**src/rtl/temp_conv_pkg.sv**
```systemverilog
// ---------------------------------------------------------------------------
// temp_conv_pkg
// Shared definitions for the temperature converters. The forward converter
// (C -> C/F/K) uses this package, and so does the inverse converter
// temp_to_celsius.
//   scale_e      : source/target scale encoding, which matches the 2-bit sel input
//   conv_state_e : converter FSM states
//   K_OFS/F_OFS  : additive offsets of the board K and F scales
//   F_NUM/F_DEN  : F scale ratio (C = (F - F_OFS) * F_NUM / F_DEN)
//   sel_onehot   : LED[2:0] encoding of a scale (invalid scale gives 000)
// ---------------------------------------------------------------------------
package temp_conv_pkg;

   typedef enum logic [1:0] {
      SC_C   = 2'b00,
      SC_F   = 2'b01,
      SC_K   = 2'b10,
      SC_INV = 2'b11
   } scale_e;

   typedef enum logic [1:0] {
      IDLE = 2'b00,
      PREP = 2'b01,
      CALC = 2'b10,
      DONE = 2'b11
   } conv_state_e;

   localparam int K_OFS = 3;
   localparam int F_OFS = 2;
   localparam int F_NUM = 8;
   localparam int F_DEN = 5;

   function automatic logic [2:0] sel_onehot(input scale_e s);
      logic [2:0] oh;
      oh = 3'b000;
      case (s)
         SC_C:    oh = 3'b001;
         SC_F:    oh = 3'b010;
         SC_K:    oh = 3'b100;
         default: oh = 3'b000;
      endcase
      return oh;
   endfunction

endpackage

```
**src/rtl/temp_to_celsius_if.sv**
```systemverilog
// ---------------------------------------------------------------------------
// temp_to_celsius_if
// Operand/result bundle of the inverse temperature converter.
//   X      : input temperature in source scale (W bits)
//   sel    : source scale (00 C, 01 F, 10 K, 11 invalid)
//   ld, st : operand capture / start conversion
//   C_out  : Celsius result (W bits), plus busy/done/err/sat status
//   LED    : 8-bit board self-check display
// master drives the operands, and slave (the converter) drives the results.
// ---------------------------------------------------------------------------
interface temp_to_celsius_if #(
   parameter int W = 4
);

   logic [W-1:0] X;
   logic [1:0]   sel;
   logic         ld;
   logic         st;
   logic [W-1:0] C_out;
   logic         busy;
   logic         done;
   logic         err;
   logic         sat;
   logic [7:0]   LED;

   modport master (
      output X, sel, ld, st,
      input  C_out, busy, done, err, sat, LED
   );

   modport slave (
      input  X, sel, ld, st,
      output C_out, busy, done, err, sat, LED
   );

endinterface

```
**src/rtl/temp_div_const.sv**
```systemverilog
// ---------------------------------------------------------------------------
// temp_div_const
// Restoring divider by the constant F_DEN. It produces one quotient bit per step.
//   clk, clr_n : clock, asynchronous active-low reset
//   load       : capture dividend and clear the partial remainder
//   dividend   : DW-bit dividend
//   step       : perform one restoring iteration
//   quot       : quotient register value after the current step, so that the
//                final step's result is visible on the edge that performs it
// The caller decides how many steps to run (DW steps give the full quotient).
// ---------------------------------------------------------------------------
module temp_div_const
   import temp_conv_pkg::*;
#(
   parameter int DW = 7
) (
   input  logic          clk,
   input  logic          clr_n,
   input  logic          load,
   input  logic [DW-1:0] dividend,
   input  logic          step,
   output logic [DW-1:0] quot
);

   // The remainder stays below F_DEN. The trial value 2*rem+1 needs one more bit.
   localparam int RW = $clog2(2 * F_DEN);

   logic [RW-1:0] rem_q;
   logic [RW-1:0] rem_nxt;
   logic [RW-1:0] trial;
   logic          fits;
   logic [DW-1:0] dvd_q;

   // Shift the next dividend bit into the remainder. Then subtract the divisor
   // only when it fits. The dividend register fills with quotient bits from
   // the right as its own bits shift out.
   always_comb begin
      trial   = {rem_q[RW-2:0], dvd_q[DW-1]};
      fits    = (trial >= RW'(F_DEN));
      rem_nxt = fits ? (trial - RW'(F_DEN)) : trial;
      quot    = {dvd_q[DW-2:0], fits};
   end

   always_ff @(posedge clk or negedge clr_n) begin
      if (!clr_n) begin
         rem_q <= '0;
         dvd_q <= '0;
      end else if (load) begin
         rem_q <= '0;
         dvd_q <= dividend;
      end else if (step) begin
         rem_q <= rem_nxt;
         dvd_q <= quot;
      end
   end

endmodule

```
**src/rtl/temp_to_celsius.sv**
```systemverilog
// ---------------------------------------------------------------------------
// temp_to_celsius
// Converts a board-scale C, F or K reading to Celsius. C and K take the short
// path through PREP. F runs W+3 cycles on the restoring divider.
//   clk   : system clock, rising edge
//   clr_n : asynchronous active-low reset
//   bus   : temp_to_celsius_if.slave (X, sel, ld, st in; C_out, busy, done,
//           err, sat, LED out)
// Parameters: W data width; GT_THRESH is the threshold at which LED[7] lights.
// ---------------------------------------------------------------------------
module temp_to_celsius
   import temp_conv_pkg::*;
#(
   parameter int W         = 4,
   parameter int GT_THRESH = 10
) (
   input logic              clk,
   input logic              clr_n,
   temp_to_celsius_if.slave bus
);

   localparam int IW = W + 3;
   localparam int CW = $clog2(IW);
   localparam logic [IW-1:0] C_MAX = IW'((1 << W) - 1);

   conv_state_e   state_q, state_d;
   logic [W-1:0]  op_x_q;
   scale_e        op_sel_q;
   logic [CW-1:0] cnt_q;

   logic [W-1:0]  ofs;
   logic          bad_sel;
   logic          underflow;
   logic          conv_err;
   logic [W-1:0]  diff;
   logic [IW-1:0] dividend;
   logic [IW-1:0] quot;

   logic          div_load;
   logic          div_step;
   logic          res_upd;
   logic [W-1:0]  res_val;
   logic          res_err;
   logic          res_sat;

   logic [W-1:0]  c_out_q;
   logic          err_q;
   logic          sat_q;
   logic          gt_q;
   logic [2:0]    led_sel_q;

   // Remove the source-scale offset from the captured operand. A reading
   // below the offset has no valid Celsius value.
   always_comb begin
      ofs     = '0;
      bad_sel = 1'b0;
      case (op_sel_q)
         SC_C:    ofs = '0;
         SC_F:    ofs = W'(F_OFS);
         SC_K:    ofs = W'(K_OFS);
         default: bad_sel = 1'b1;
      endcase
      underflow = (op_x_q < ofs);
      conv_err  = bad_sel | underflow;
      diff      = op_x_q - ofs;
      dividend  = IW'(diff) * IW'(F_NUM);
   end

   temp_div_const #(
      .DW(IW)
   ) u_div (
      .clk      (clk),
      .clr_n    (clr_n),
      .load     (div_load),
      .dividend (dividend),
      .step     (div_step),
      .quot     (quot)
   );

   // State register and CALC iteration counter. The counter loads on PREP->CALC
   // and the last step runs in the cycle where it reads zero.
   always_ff @(posedge clk or negedge clr_n) begin
      if (!clr_n) begin
         state_q <= IDLE;
         cnt_q   <= '0;
      end else begin
         state_q <= state_d;
         if (div_load) begin
            cnt_q <= CW'(IW - 1);
         end else if (state_q == CALC && cnt_q != '0) begin
            cnt_q <= cnt_q - 1'b1;
         end
      end
   end

   // Next state plus the result that is written on the edge entering DONE.
   // The short paths write their result straight from PREP. F writes on the
   // last CALC edge using the divider's final-step quotient.
   always_comb begin
      state_d  = state_q;
      div_load = 1'b0;
      div_step = 1'b0;
      res_upd  = 1'b0;
      res_val  = '0;
      res_err  = 1'b0;
      res_sat  = 1'b0;
      case (state_q)
         IDLE: begin
            if (bus.st) state_d = PREP;
         end
         PREP: begin
            if (conv_err) begin
               state_d = DONE;
               res_upd = 1'b1;
               res_err = 1'b1;
            end else if (op_sel_q == SC_F) begin
               state_d  = CALC;
               div_load = 1'b1;
            end else begin
               state_d = DONE;
               res_upd = 1'b1;
               res_val = diff;
            end
         end
         CALC: begin
            div_step = 1'b1;
            if (cnt_q == '0) begin
               state_d = DONE;
               res_upd = 1'b1;
               if (quot > C_MAX) begin
                  res_val = C_MAX[W-1:0];
                  res_sat = 1'b1;
               end else begin
                  res_val = quot[W-1:0];
               end
            end
         end
         DONE: begin
            state_d = IDLE;
         end
         default: begin
            state_d = IDLE;
         end
      endcase
   end

   // Operand capture happens only in IDLE. When ld and st occur in the same
   // cycle, PREP sees the freshly loaded values because both take effect on
   // one edge.
   always_ff @(posedge clk or negedge clr_n) begin
      if (!clr_n) begin
         op_x_q    <= '0;
         op_sel_q  <= SC_C;
         led_sel_q <= 3'b000;
      end else if (state_q == IDLE && bus.ld) begin
         op_x_q    <= bus.X;
         op_sel_q  <= scale_e'(bus.sel);
         led_sel_q <= sel_onehot(scale_e'(bus.sel));
      end
   end

   // The result and its flags, including the LED threshold bit, are held
   // until the next entry into DONE.
   always_ff @(posedge clk or negedge clr_n) begin
      if (!clr_n) begin
         c_out_q <= '0;
         err_q   <= 1'b0;
         sat_q   <= 1'b0;
         gt_q    <= 1'b0;
      end else if (res_upd) begin
         c_out_q <= res_val;
         err_q   <= res_err;
         sat_q   <= res_sat;
         gt_q    <= (res_val > W'(GT_THRESH));
      end
   end

   assign bus.C_out = c_out_q;
   assign bus.err   = err_q;
   assign bus.sat   = sat_q;
   assign bus.busy  = (state_q != IDLE);
   assign bus.done  = (state_q == DONE);
   assign bus.LED   = {gt_q, c_out_q[3:0], led_sel_q};

endmodule
```
**src/flat_wrapper.sv**
```systemverilog
// flat-port wrapper written by rule: the top's interface ports become plain ports
module temp_to_celsius_flat import temp_conv_pkg::*;
#(
   parameter int W         = 4,
   parameter int GT_THRESH = 10
)
  (clk, clr_n, bus_X, bus_sel, bus_ld, bus_st, bus_C_out, bus_busy, bus_done, bus_err, bus_sat, bus_LED);
  temp_to_celsius_if #(.W(W)) bus_i ();
  input logic clk;
  input logic clr_n;
  input wire logic [$bits(bus_i.X)-1:0] bus_X;
  input wire logic [$bits(bus_i.sel)-1:0] bus_sel;
  input wire logic [$bits(bus_i.ld)-1:0] bus_ld;
  input wire logic [$bits(bus_i.st)-1:0] bus_st;
  output wire logic [$bits(bus_i.C_out)-1:0] bus_C_out;
  output wire logic [$bits(bus_i.busy)-1:0] bus_busy;
  output wire logic [$bits(bus_i.done)-1:0] bus_done;
  output wire logic [$bits(bus_i.err)-1:0] bus_err;
  output wire logic [$bits(bus_i.sat)-1:0] bus_sat;
  output wire logic [$bits(bus_i.LED)-1:0] bus_LED;
  assign bus_i.X = bus_X;
  assign bus_i.sel = bus_sel;
  assign bus_i.ld = bus_ld;
  assign bus_i.st = bus_st;
  assign bus_C_out = bus_i.C_out;
  assign bus_busy = bus_i.busy;
  assign bus_done = bus_i.done;
  assign bus_err = bus_i.err;
  assign bus_sat = bus_i.sat;
  assign bus_LED = bus_i.LED;
  temp_to_celsius #(.W(W), .GT_THRESH(GT_THRESH)) u_core (.clk(clk), .clr_n(clr_n), .bus(bus_i));
endmodule
```
**config.mk**
```make
export PLATFORM = asap7
export DESIGN_NAME = temp_to_celsius_flat
export DESIGN_NICKNAME = d
export VERILOG_FILES = /design/src/rtl/temp_conv_pkg.sv /design/src/rtl/temp_to_celsius_if.sv /design/src/rtl/temp_div_const.sv /design/src/rtl/temp_to_celsius.sv /design/src/flat_wrapper.sv
export SDC_FILE = /design/constraint.sdc
export NUM_CORES = 1
export LEC_CHECK = 0
export ABC_AREA = 1
export BUFFER_PORTS_ARGS = -buffer_cell BUFx4_ASAP7_75t_R
export CORE_ASPECT_RATIO = 1.1
export CORE_MARGIN = 1
export CORE_UTILIZATION = 63
export CORNER = BC
export CTS_CLUSTER_DIAMETER = 10
export DETAILED_ROUTE_END_ITERATION = 7
export PLACE_DENSITY = 0.94
export SYNTH_ARGS = -nofsm -noshare
export SYNTH_HDL_FRONTEND = slang
export SYNTH_HIERARCHICAL = 1
export SYNTH_MINIMUM_KEEP_SIZE = 0
export SYNTH_SLANG_ARGS = --single-unit
```
**constraint.sdc**
```tcl
# times in ps, capacitances in fF
create_clock -name clk -period 595 [get_ports clk]
set_input_delay 119 -clock clk [delete_from_list [all_inputs] [get_ports clk]]
set_output_delay 119 -clock clk [all_outputs]
set_load 3 [all_outputs]
```
# [After elaboration in Yosys (flattened, before gate mapping)]
# Index checks and enable logic that the tools add are counted.
[word_totals] inputBits=10 out_inout_bits=16 word_cells=73 regBits=31
[op_classes] bitwise=1 n_lt_le_gt_ge=4 n_addsub=3 reduce_logical=12 eq_ne=9 muxes=33
[op_table] cell="$mux 4" n=4
[op_table] cell="$mux 3" n=5
[op_table] cell="$mux 1" n=14
[op_table] cell="$mux 7" n=2
[op_table] cell="$pmux 3 s3" n=1
[op_table] cell="$eq 2x2->1 const B" n=4
[op_table] cell="$pmux 2 s4" n=1
[op_table] cell="$pmux 4 s2" n=1
[op_table] cell="$gt 7x4->1 const B" n=1
[op_table] cell="$eq 2x1->1 const B" n=3
[op_table] cell="$logic_not 2->1" n=3
[op_table] cell="$mux 2" n=3
[op_table] cell="$reduce_bool 2->1" n=3
[op_table] cell="$ge 4x3->1 const B" n=1
[op_table] cell="$gt 4x4->1 const B" n=1
[op_table] cell="$lt 4x2->1" n=1
[op_table] cell="$ne 2x2->1 const B" n=2
[op_table] cell="$pmux 2 s2" n=1
[op_table] cell="$sub 4x2->4" n=1
[op_table] cell="$logic_not 3->1" n=1
[op_table] cell="$reduce_bool 3->1" n=1
[op_table] cell="$reduce_or 3->1" n=1
[op_table] cell="$sub 3x1->3 const B" n=1
[op_table] cell="$sub 3x3->3 const B" n=1
[op_table] cell="other kinds (4)" n=5

# [Longest topological paths before layout]
# Gate-level depths: netlist of the first run.
[logic_depth] ltp_word=7 ltp_mapped=11 ltp_nobuf=10

# [By module]
# Netlist of the first run, hierarchy kept.
[modules_own_cells] module="temp_to_celsius" cells_each=145 seq_area_each_um2=7.961 area_per_inst_um2=19.187 n_inst=1
[modules_own_cells] module="temp_div_const" cells_each=66 seq_area_each_um2=3.791 area_per_inst_um2=9.010 n_inst=1

# [Worst setup path after synthesis of the first run]
# No wires, ideal clock.
[synth_path] path_kind="flip-flop to flip-flop" start="register u_core.op_sel_q[1]" end="register u_core.u_div.rem_q[2]" required_ps=580.3 setup_time_ps=14.7 path_buffers=1 period_less_slack_ps=224.3 path_slack_ps=370.7 path_stages_with_launch=10 arrival_time_ps=209.6 cell_sequence="DFFASRHQNx1 > XNOR2x1 > AOI21x1 > AND2x4 > NOR2x1 > AND2x2 > BUFx4f > NOR2x2 > AND2x2 > AO21x1"
[synth_via] elab_chain_cells=7 word_cells_on_any_way=13 cone_classes="order compare: 1; eq/ne: 2; mux: 6; bitwise: 1; reduce/logical: 3"
[synth_rtl] item="start, declared" line="temp_to_celsius.sv:28" text="scale_e op_sel_q;"
[synth_rtl] item="start signal, assigned" line="temp_to_celsius.sv:157" text="op_sel_q <= scale_e'(bus.sel);"
[synth_rtl] item="$eq 2x2->1, or another cell as far along" line="temp_to_celsius.sv:57" text="case (op_sel_q)"
[synth_rtl] item="$pmux 2 s2 / $reduce_or 3->1 (equally long branches)"
[synth_rtl] item="$lt 4x2->1 / $mux 1 (equally long branches)" line="temp_to_celsius.sv:63, temp_to_celsius.sv:57"
[synth_rtl] item="$or 1x1->1" line="temp_to_celsius.sv:64" text="conv_err = bad_sel | underflow;"
[synth_rtl] item="$mux 1 (*)" line="temp_to_celsius.sv:112" text="if (conv_err) begin"
[synth_rtl] item="$mux 1 (*)" line="temp_to_celsius.sv:107" text="case (state_q)"
[synth_rtl] item="net u_core.div_load" line="temp_to_celsius.sv:39" text="logic div_load;"
[synth_rtl] item="$mux 3 / $reduce_bool 2->1 (equally long branches)"
[synth_rtl] item="end signal, assigned" line="temp_div_const.sv:52" text="rem_q <= rem_nxt;"
[synth_rtl] item="end, declared" line="temp_div_const.sv:28" text="logic [RW-1:0] rem_q;"
# Mark *: on every way through the listed nets, which the timed path passes. The rest lies on a longest branch.
# A chain may end at the register's enable or synchronous reset.

# [Final worst setup path of the first run]
[layout_path] start="register u_core.state_q[1]" end="output bus_busy"
[layout_via] elab_chain_cells=1
[layout_rtl] item="start, declared" line="temp_to_celsius.sv:26" text="conv_state_e state_q, state_d;"
[layout_rtl] item="start signal, assigned" line="temp_to_celsius.sv:87" text="state_q <= state_d;"
[layout_rtl] item="$reduce_bool 2->1" line="temp_to_celsius.sv:181" text="assign bus.busy = (state_q != IDLE);"
[layout_rtl] item="end, declared" line="flat_wrapper.sv:16" text="output wire logic [$bits(bus_i.busy)-1:0] bus_busy;"
# No other way between the ends.

==> results of run 1 <==
metal layers:
layer | vias up | global-route usage, % | wire length [µm] | share of wire, %
M7 | - | 0 | 0 | 0
M6 | 0 | 0 | 0 | 0
M5 | 0 | 2.52 | 15 | 3.5
M4 | 16 | 3.09 | 36 | 8.5
M3 | 84 | 17.0 | 233 | 55
M2 | 990 | 15.2 | 141 | 33
M1 | 705 | - | - | -
stage by stage:
step	hold slack, ps	worst slack (ps)
2_1_floorplan	36.4	371
3_3_place_gp	37.7	364
3_5_place_dp	37.9	360
4_1_cts	37.8	321
5_1_grt	39.6	316
6_report	37.7	321
path summary, 6_finish.rpt:
| path | from | to |
|---|---|---|
| worst max-delay path | u_core/state_q[1] | bus_busy |
| worst max register to register | u_core/op_sel_q[0] | u_core/u_div/rem_q[2] |
| max in group asynchronous | clr_n | u_core/cnt_q[2] |
| min in group asynchronous | clr_n | u_core/u_div/dvd_q[6] |
| worst min-delay path | u_core/bus.err | u_core/bus.err |
| worst min register to register | u_core/bus.err | u_core/bus.err |
worst max-delay path: stages (launching register included):
cell and delay (ps):
DFFASRHQNx1 61, AND2x2 30, INVx1 7, BUFx4 19
layout by cell type, fill, tap and decap left out, drive strengths merged:
cell type / count
AO221: 7
AOI221: 1
TIELO: 3
DFFASRHQN: 31
INV: 45
OAI22: 4
AND3: 3
AO22: 1
OA211: 1
AND2: 13
AO21: 13
OR2: 2
OA21: 2
TIEHI: 31
BUF: 33
XOR2: 1
NAND3: 1
OAI21: 13
NOR3: 3
NAND2: 15
XNOR2: 2
AOI21: 9
AOI211: 1
NOR2: 23
cell families (layout without fill, tap and decap cells):
logic type | count (synthesis) | in the layout
other | 3 | 34
buffers and inverters | 62 | 78
AOI/OAI and AO/OA | 52 | 52
xor gates and xnor gates | 3 | 3
DFF | 31 | 31
and+or+nand+nor | 60 | 60
state kept, by name, summed over array words and instances, names as in the netlist:
signal / count
u_core/u_div/rem_q: 3
u_core/bus.err: 1
u_core/op_x_q: 4
u_core/gt_q: 1
u_core/cnt_q: 3
u_core/state_q: 2
u_core/bus.sat: 1
u_core/u_div/dvd_q: 7
u_core/bus.C_out: 4
u_core/op_sel_q: 2
u_core/led_sel_q: 3
layout make-up:
class,count,area [µm²],area share [%]
tap,50,1.46,4.43
timing repair buffer,25,2.55,7.75
inverter,45,2.14,6.51
sequential,31,11.8,35.7
multi-input combinational,115,12.7,38.7
clock buffer,8,0.787,2.39
tie,34,1.49,4.52
power groups by stage:
| stage | registers, mW | logic (mW) | clock network [mW] |
|---|---|---|---|
| floorplan | 0.151 | 0.280 | 0 |
| global placement | 0.160 | 0.303 | 0 |
| detailed placement | 0.160 | 0.307 | 0 |
| CTS | 0.158 | 0.308 | 0.0545 |
| global route | 0.160 | 0.320 | 0.0566 |
| finish | 0.158 | 0.306 | 0.0542 |
==> impl_results.md, run 1 <==
- Register share of total power: 30.5%
- WP data arrival: 155 ps
- Max clock buf depth: 2
- Syn. warnings: 34
- Clock Pin Slew Worst Setup and Hold Paths: 20 ps
- # IOs: 26
- Placed cell count: 300
- Seq/Total Area, Yosys: 41.7%
- Average wire per standard cell: 1.38 µm
- Core ar.: 42.6 µm²
- CTS-repair resized insts: 0
- Clock power share: 10.5%
- Cell Area, Synth: 28.2 µm²
- Synth top area share: 41.7%
- Share of post-route cells with drive strength above 1: 27.1%
- GP Congestion: 0.503
- Filler instances: 193
- Adder-Cell Fraction of Synth Area: 0%
- Sw Share: 46.0%
- Slew margin rel.: 75.0%
- WL final: 426 µm
- Final Max Tran Viols: 0
- Grt ovf: 0
- Fmax: 3.65 GHz
- Post-synth top flop: DFFASRHQNx1
- Synth unique cells: 35
- Total power: 518 µW
- GR Util All Layers: 7.79%
- Pin slew with the least headroom to its limit: 79.9 ps
- Postcts setup bufs: 0
- Switching Power: 238 µW
- Syn Inst Count: 211
- Setup crit start kind: register
- R2R cell count: 8
- Vias: 1795
- Largest area contributor in the netlist: DFFASRHQNx1
- Final instance area: 32.9 µm²
- Synth Register Bits: 31
- Later-pin clock latency in the skew report: 37 ps
- Starting DRC count in detailed routing: 48
- Hold Fails Final Rpt: 0
- XOR/XNOR Fraction of Synth Area: 1.76%
- Rows: 25
- Cell internal pwr: 280 µW
- Compound-Gate Fraction of Synth Area: 21.9%
- Largest net degree at the start of global routing: 32
- Count leader, synth: INVx1
- Root buf cell: BUFx2
- Fraction of the mapped netlist area in simple logic gates: 21.5%
- Largest family of logic cells by synthesized area: compound AO/OA/AOI/OAI gates
- Nets: 267
- Synth Area per Inst: 0.134 µm²
- Req. time, crit path: 476 ps
- Starting Density: 66.1%
- DP Wirelength: 344 µm
- Crit share post-route: 46.0%
- Vias per inst: 5.83
- Worst VDD drop: 0.00274 V
- Fin util: 77.2%
- CP endpoint kind: primary output
- Setup skew after layout: 3.17 ps
- CP Max Fanout: 5
- Post-synth ARST share: 100%
- Die area: 75.5 µm²
- Hold Path Class: register to register
- RSZ-0062 raised after global routing: false
- Hold path depth: 1
- FF-to-FF setup slack: 357 ps
- Antenna diodes: 0
- Non-filler cells, final: 308
- Num CTS Buffers: 5
- Setup TNS: 0 ps
- Chip Width: 8.38 µm
- # setup viols final: 0
- TritonCTS clock tree: built
- Vias in the first global route: 1700
- Crit Path Category: register to primary output
- Count of input and output buffers: 25
- Post-DP Area: 32.1 µm²
- Status: complete, no violations
- First-pass GRT wire length: 729 µm
- Most frequent cells after synthesis: 38 x INVx1, 31 x DFFASRHQNx1, 19 x NOR2x1
- Gate power share: 59.1%
- Layout overhead on the synthesized area: 16.7%
- DR pass1 iterations: 3
- Max-cap violations: 0
- DRC viols: 0
- Leakage: 15.2 nW
- Fin crit period: 274 ps
- Die height: 9.02 µm
- Top cells by area, synth: DFFASRHQNx1 42%, INVx1 5.9%, NOR2x1 5.9%, OAI21x1 5.4%, AND2x2 3.7%
- H-tree level count: 2
- Hold_buf cts: 0
- Clock sinks: 31
- ANT nets after route: 0
- Pwr Density: 15800 mW/mm²
No activity file was read; power rests on OpenSTA's default activity.
==> run 2, diff against run 1 <==
CORE_UTILIZATION = 53   (was 63)
PLACE_DENSITY = 0.85   (was 0.94)
clock period = 240 ps   (was 595 ps; I/O delays follow)
==> impl_results.md, run 2 (synthesis results as in run 1) <==
- Biggest register: u_core/u_div/dvd_q
- Setup TNS: 0 ps (unchanged)
- CP Max Fanout: 10 (+5)
- Vias in the first global route: 1686 (-0.82%)
- Crit-path cells: INVx2, NAND3x1, AOI21x1, AND2x4, NOR2x1, AND2x2, NOR2x2, AND2x2, AO21x1
- Average wire per standard cell: 1.33 µm (-3.8%)
- Core ar.: 52.3 µm² (+23%)
- Hold Fails Final Rpt: 0 (unchanged)
- Clock sinks: 31 (unchanged)
- Fin util: 63.8% (-13 points)
- Die area: 86.4 µm² (+14%)
- Count of input and output buffers: 25 (unchanged)
- Sw Share: 46.2% (+0.24 points)
- Num CTS Buffers: 5 (unchanged)
- Critical path's most frequent cell: AND2x2
- GR Util All Layers: 6.64% (-1.1 points)
- Filler instances: 305 (+58%)
- Post-DP Area: 32.6 µm² (+1.4%)
- Crit share post-route: 95.4%
- Final WS setup: 11.1 ps (-310 ps)
- DRC viols: 0 (unchanged)
- Later-pin clock latency in the skew report: 37 ps (about the same)
- Max FFs per register: 7 (unchanged)
- Register share of total power: 29.8% (-0.7 points)
- Postcts setup bufs: 0 (unchanged)
- Pwr Density: 38900 mW/mm² (+150%)
- WL final: 422 µm (-0.94%)
- Busiest grt layer: M3
- Slowest CP cell: DFFASRHQNx1
- Leakage: 15.4 nW (+1.6%)
- Worst VDD drop: 0.00688 V (+150%)
- H-tree level count: 2 (unchanged)
- TritonCTS clock tree: built
- Clock Pin Slew Worst Setup and Hold Paths: 22 ps (+2 ps)
- # setup viols final: 0 (unchanged)
- Starting DRC count in detailed routing: 14 (-71%)
- Max stage delay on crit path: 61 ps (about the same)
- Nets: 270 (+1.1%)
- Hold Path Class: primary input to register
- WP data arrival: 252 ps (+98 ps)
- M4 wire length: 31 µm (-14%)
- Setup skew after layout: 2.86 ps (-0.311 ps)
- Crit Path Category: register to register
- Setup crit start kind: register
- CP endpoint kind: register
- Vias: 1784 (-0.61%)
- # IOs: 26 (unchanged)
- Final Max Tran Viols: 0 (unchanged)
- Slew margin rel.: 75.4% (+0.38 points)
- Status: complete, no violations
- Share of post-route cells with drive strength above 1: 28.0% (+0.84 points)
- Hold_buf cts: 0 (unchanged)
- Final instance area: 33.3 µm² (+1.2%)
- Total power: 1.29 mW (+150%)
- Storage cell area: 11.8 µm² (unchanged)
- Commonest non-fill, non-tap cell in the layout: INVx1
- DP Wirelength: 345 µm (+0.23%)
- Fmax: 4.37 GHz
- Vias per inst: 5.63 (-3.4%)
- Layout overhead on the synthesized area: 18.1%
- Gate power share: 60.1% (+1.0 points)
- GR M4 Demand/Resource: 2.82% (-0.27 points)
- DR pass1 iterations: 2 (-1)
- CTS-repair resized insts: 0 (unchanged)
- Pin slew with the least headroom to its limit: 78.7 ps (-1.21 ps)
- Antenna diodes: 0 (unchanged)
- First-pass GRT wire length: 715 µm (-1.9%)
- Max clock buf depth: 2 (unchanged)
- Switching Power: 598 µW (+150%)
- GP Congestion: 0.512 (+1.7%)
- Most frequent cells in the layout: 38 x INVx1, 31 x DFFASRHQNx1, 31 x TIEHIx1
- Wl on M2: 145 µm (+2.8%)
- Largest net degree at the start of global routing: 32 (unchanged)
- ANT nets after route: 0 (unchanged)
- Die height: 9.65 µm (+7.0%)
- Clock power share: 10.2% (-0.3 points)
- Req. time, crit path: 263 ps (-213 ps)
- Grt M3 use: 14.4% (-2.6 points)
- Starting Density: 54.0% (-12 points)
- Root buf cell: BUFx2
- Max-cap violations: 0 (unchanged)
- Cell internal pwr: 697 µW (+150%)
- Setup WS pre-CTS: 17.0 ps (-343 ps)
- RSZ-0062 raised after global routing: false
- Chip Width: 8.95 µm (+6.9%)
- Fin crit period: 229 ps
- Rows: 28 (+12%)
- GR Layer Usage M2: 12.9% (-2.3 points)
- M3 Wirelength: 229 µm (-1.7%)
- Grt ovf: 0 (unchanged)
- Area of the multi-input gates: 12.7 µm² (unchanged)
- FF-to-FF setup slack: 11 ps (-346 ps)
run 2: changes by cell type in the layout (fill, tap and decap cells not counted):
cell / before / now
BUFx3: 0 / 3
BUFx8: 2 / 0
BUFx12: 0 / 1
INVx4: 1 / 2
run 2: layout make-up:
class	count	share of cell area (%)
Clock buffer	7	2.01
Clock inverter	1	0.263
Inverter	45	6.43
Multi-Input combinational cell	115	38.2
Sequential cell	31	35.3
Tap cell	56	4.90
Tie cell	34	4.46
Timing Repair Buffer	28	8.45
run 2: worst max-delay path: cells and delay by family (launching register included):
kind	cells	cell delay, ps
AO/OA/AOI/OAI	2	31
flip-flops	1	61
buffers and inverters	1	19
AND/OR/NAND/NOR	6	101
run 2: routing by layer:
metal	vias to the layer above	share of wire, %
M7	-	0
M6	0	0
M5	0	3.6
M4	16	7.3
M3	63	54
M2	993	34
M1	712	-
run 2: power by group through the flow:
stage                     registers (mW)  logic, mW  clock network, mW
after detailed placement           0.391      0.779                  0
final                              0.385      0.778              0.132
after global placement             0.390      0.771                  0
after global routing               0.391      0.815              0.139
after floorplan                    0.374      0.695                  0
after CTS                          0.386      0.782              0.133
run 2: worst paths after layout:
| path | depth (start not counted) | endpoint | from |
|---|---|---|---|
| hold reg to reg | 1 | u_core/bus.err | u_core/bus.err |
| setup / recovery | 9 | u_core/u_div/rem_q[2] | u_core/op_sel_q[1] |
| max in group asynchronous | 1 | u_core/bus.C_out[0] | clr_n |
| setup reg to reg | 9 | u_core/u_div/rem_q[2] | u_core/op_sel_q[1] |
| hold / removal | 2 | u_core/led_sel_q[1] | bus_sel[1] |
| min in group asynchronous | 1 | u_core/u_div/dvd_q[6] | clr_n |
run 2: stage by stage:
stage | std cells | hold slack (ps)
global placement | 309 | 37.6
finish | 317 | 17.9
CTS | 317 | 16.9
detailed placement | 309 | 37.4
global route | 317 | 14.6
floorplan | 242 | 31.1
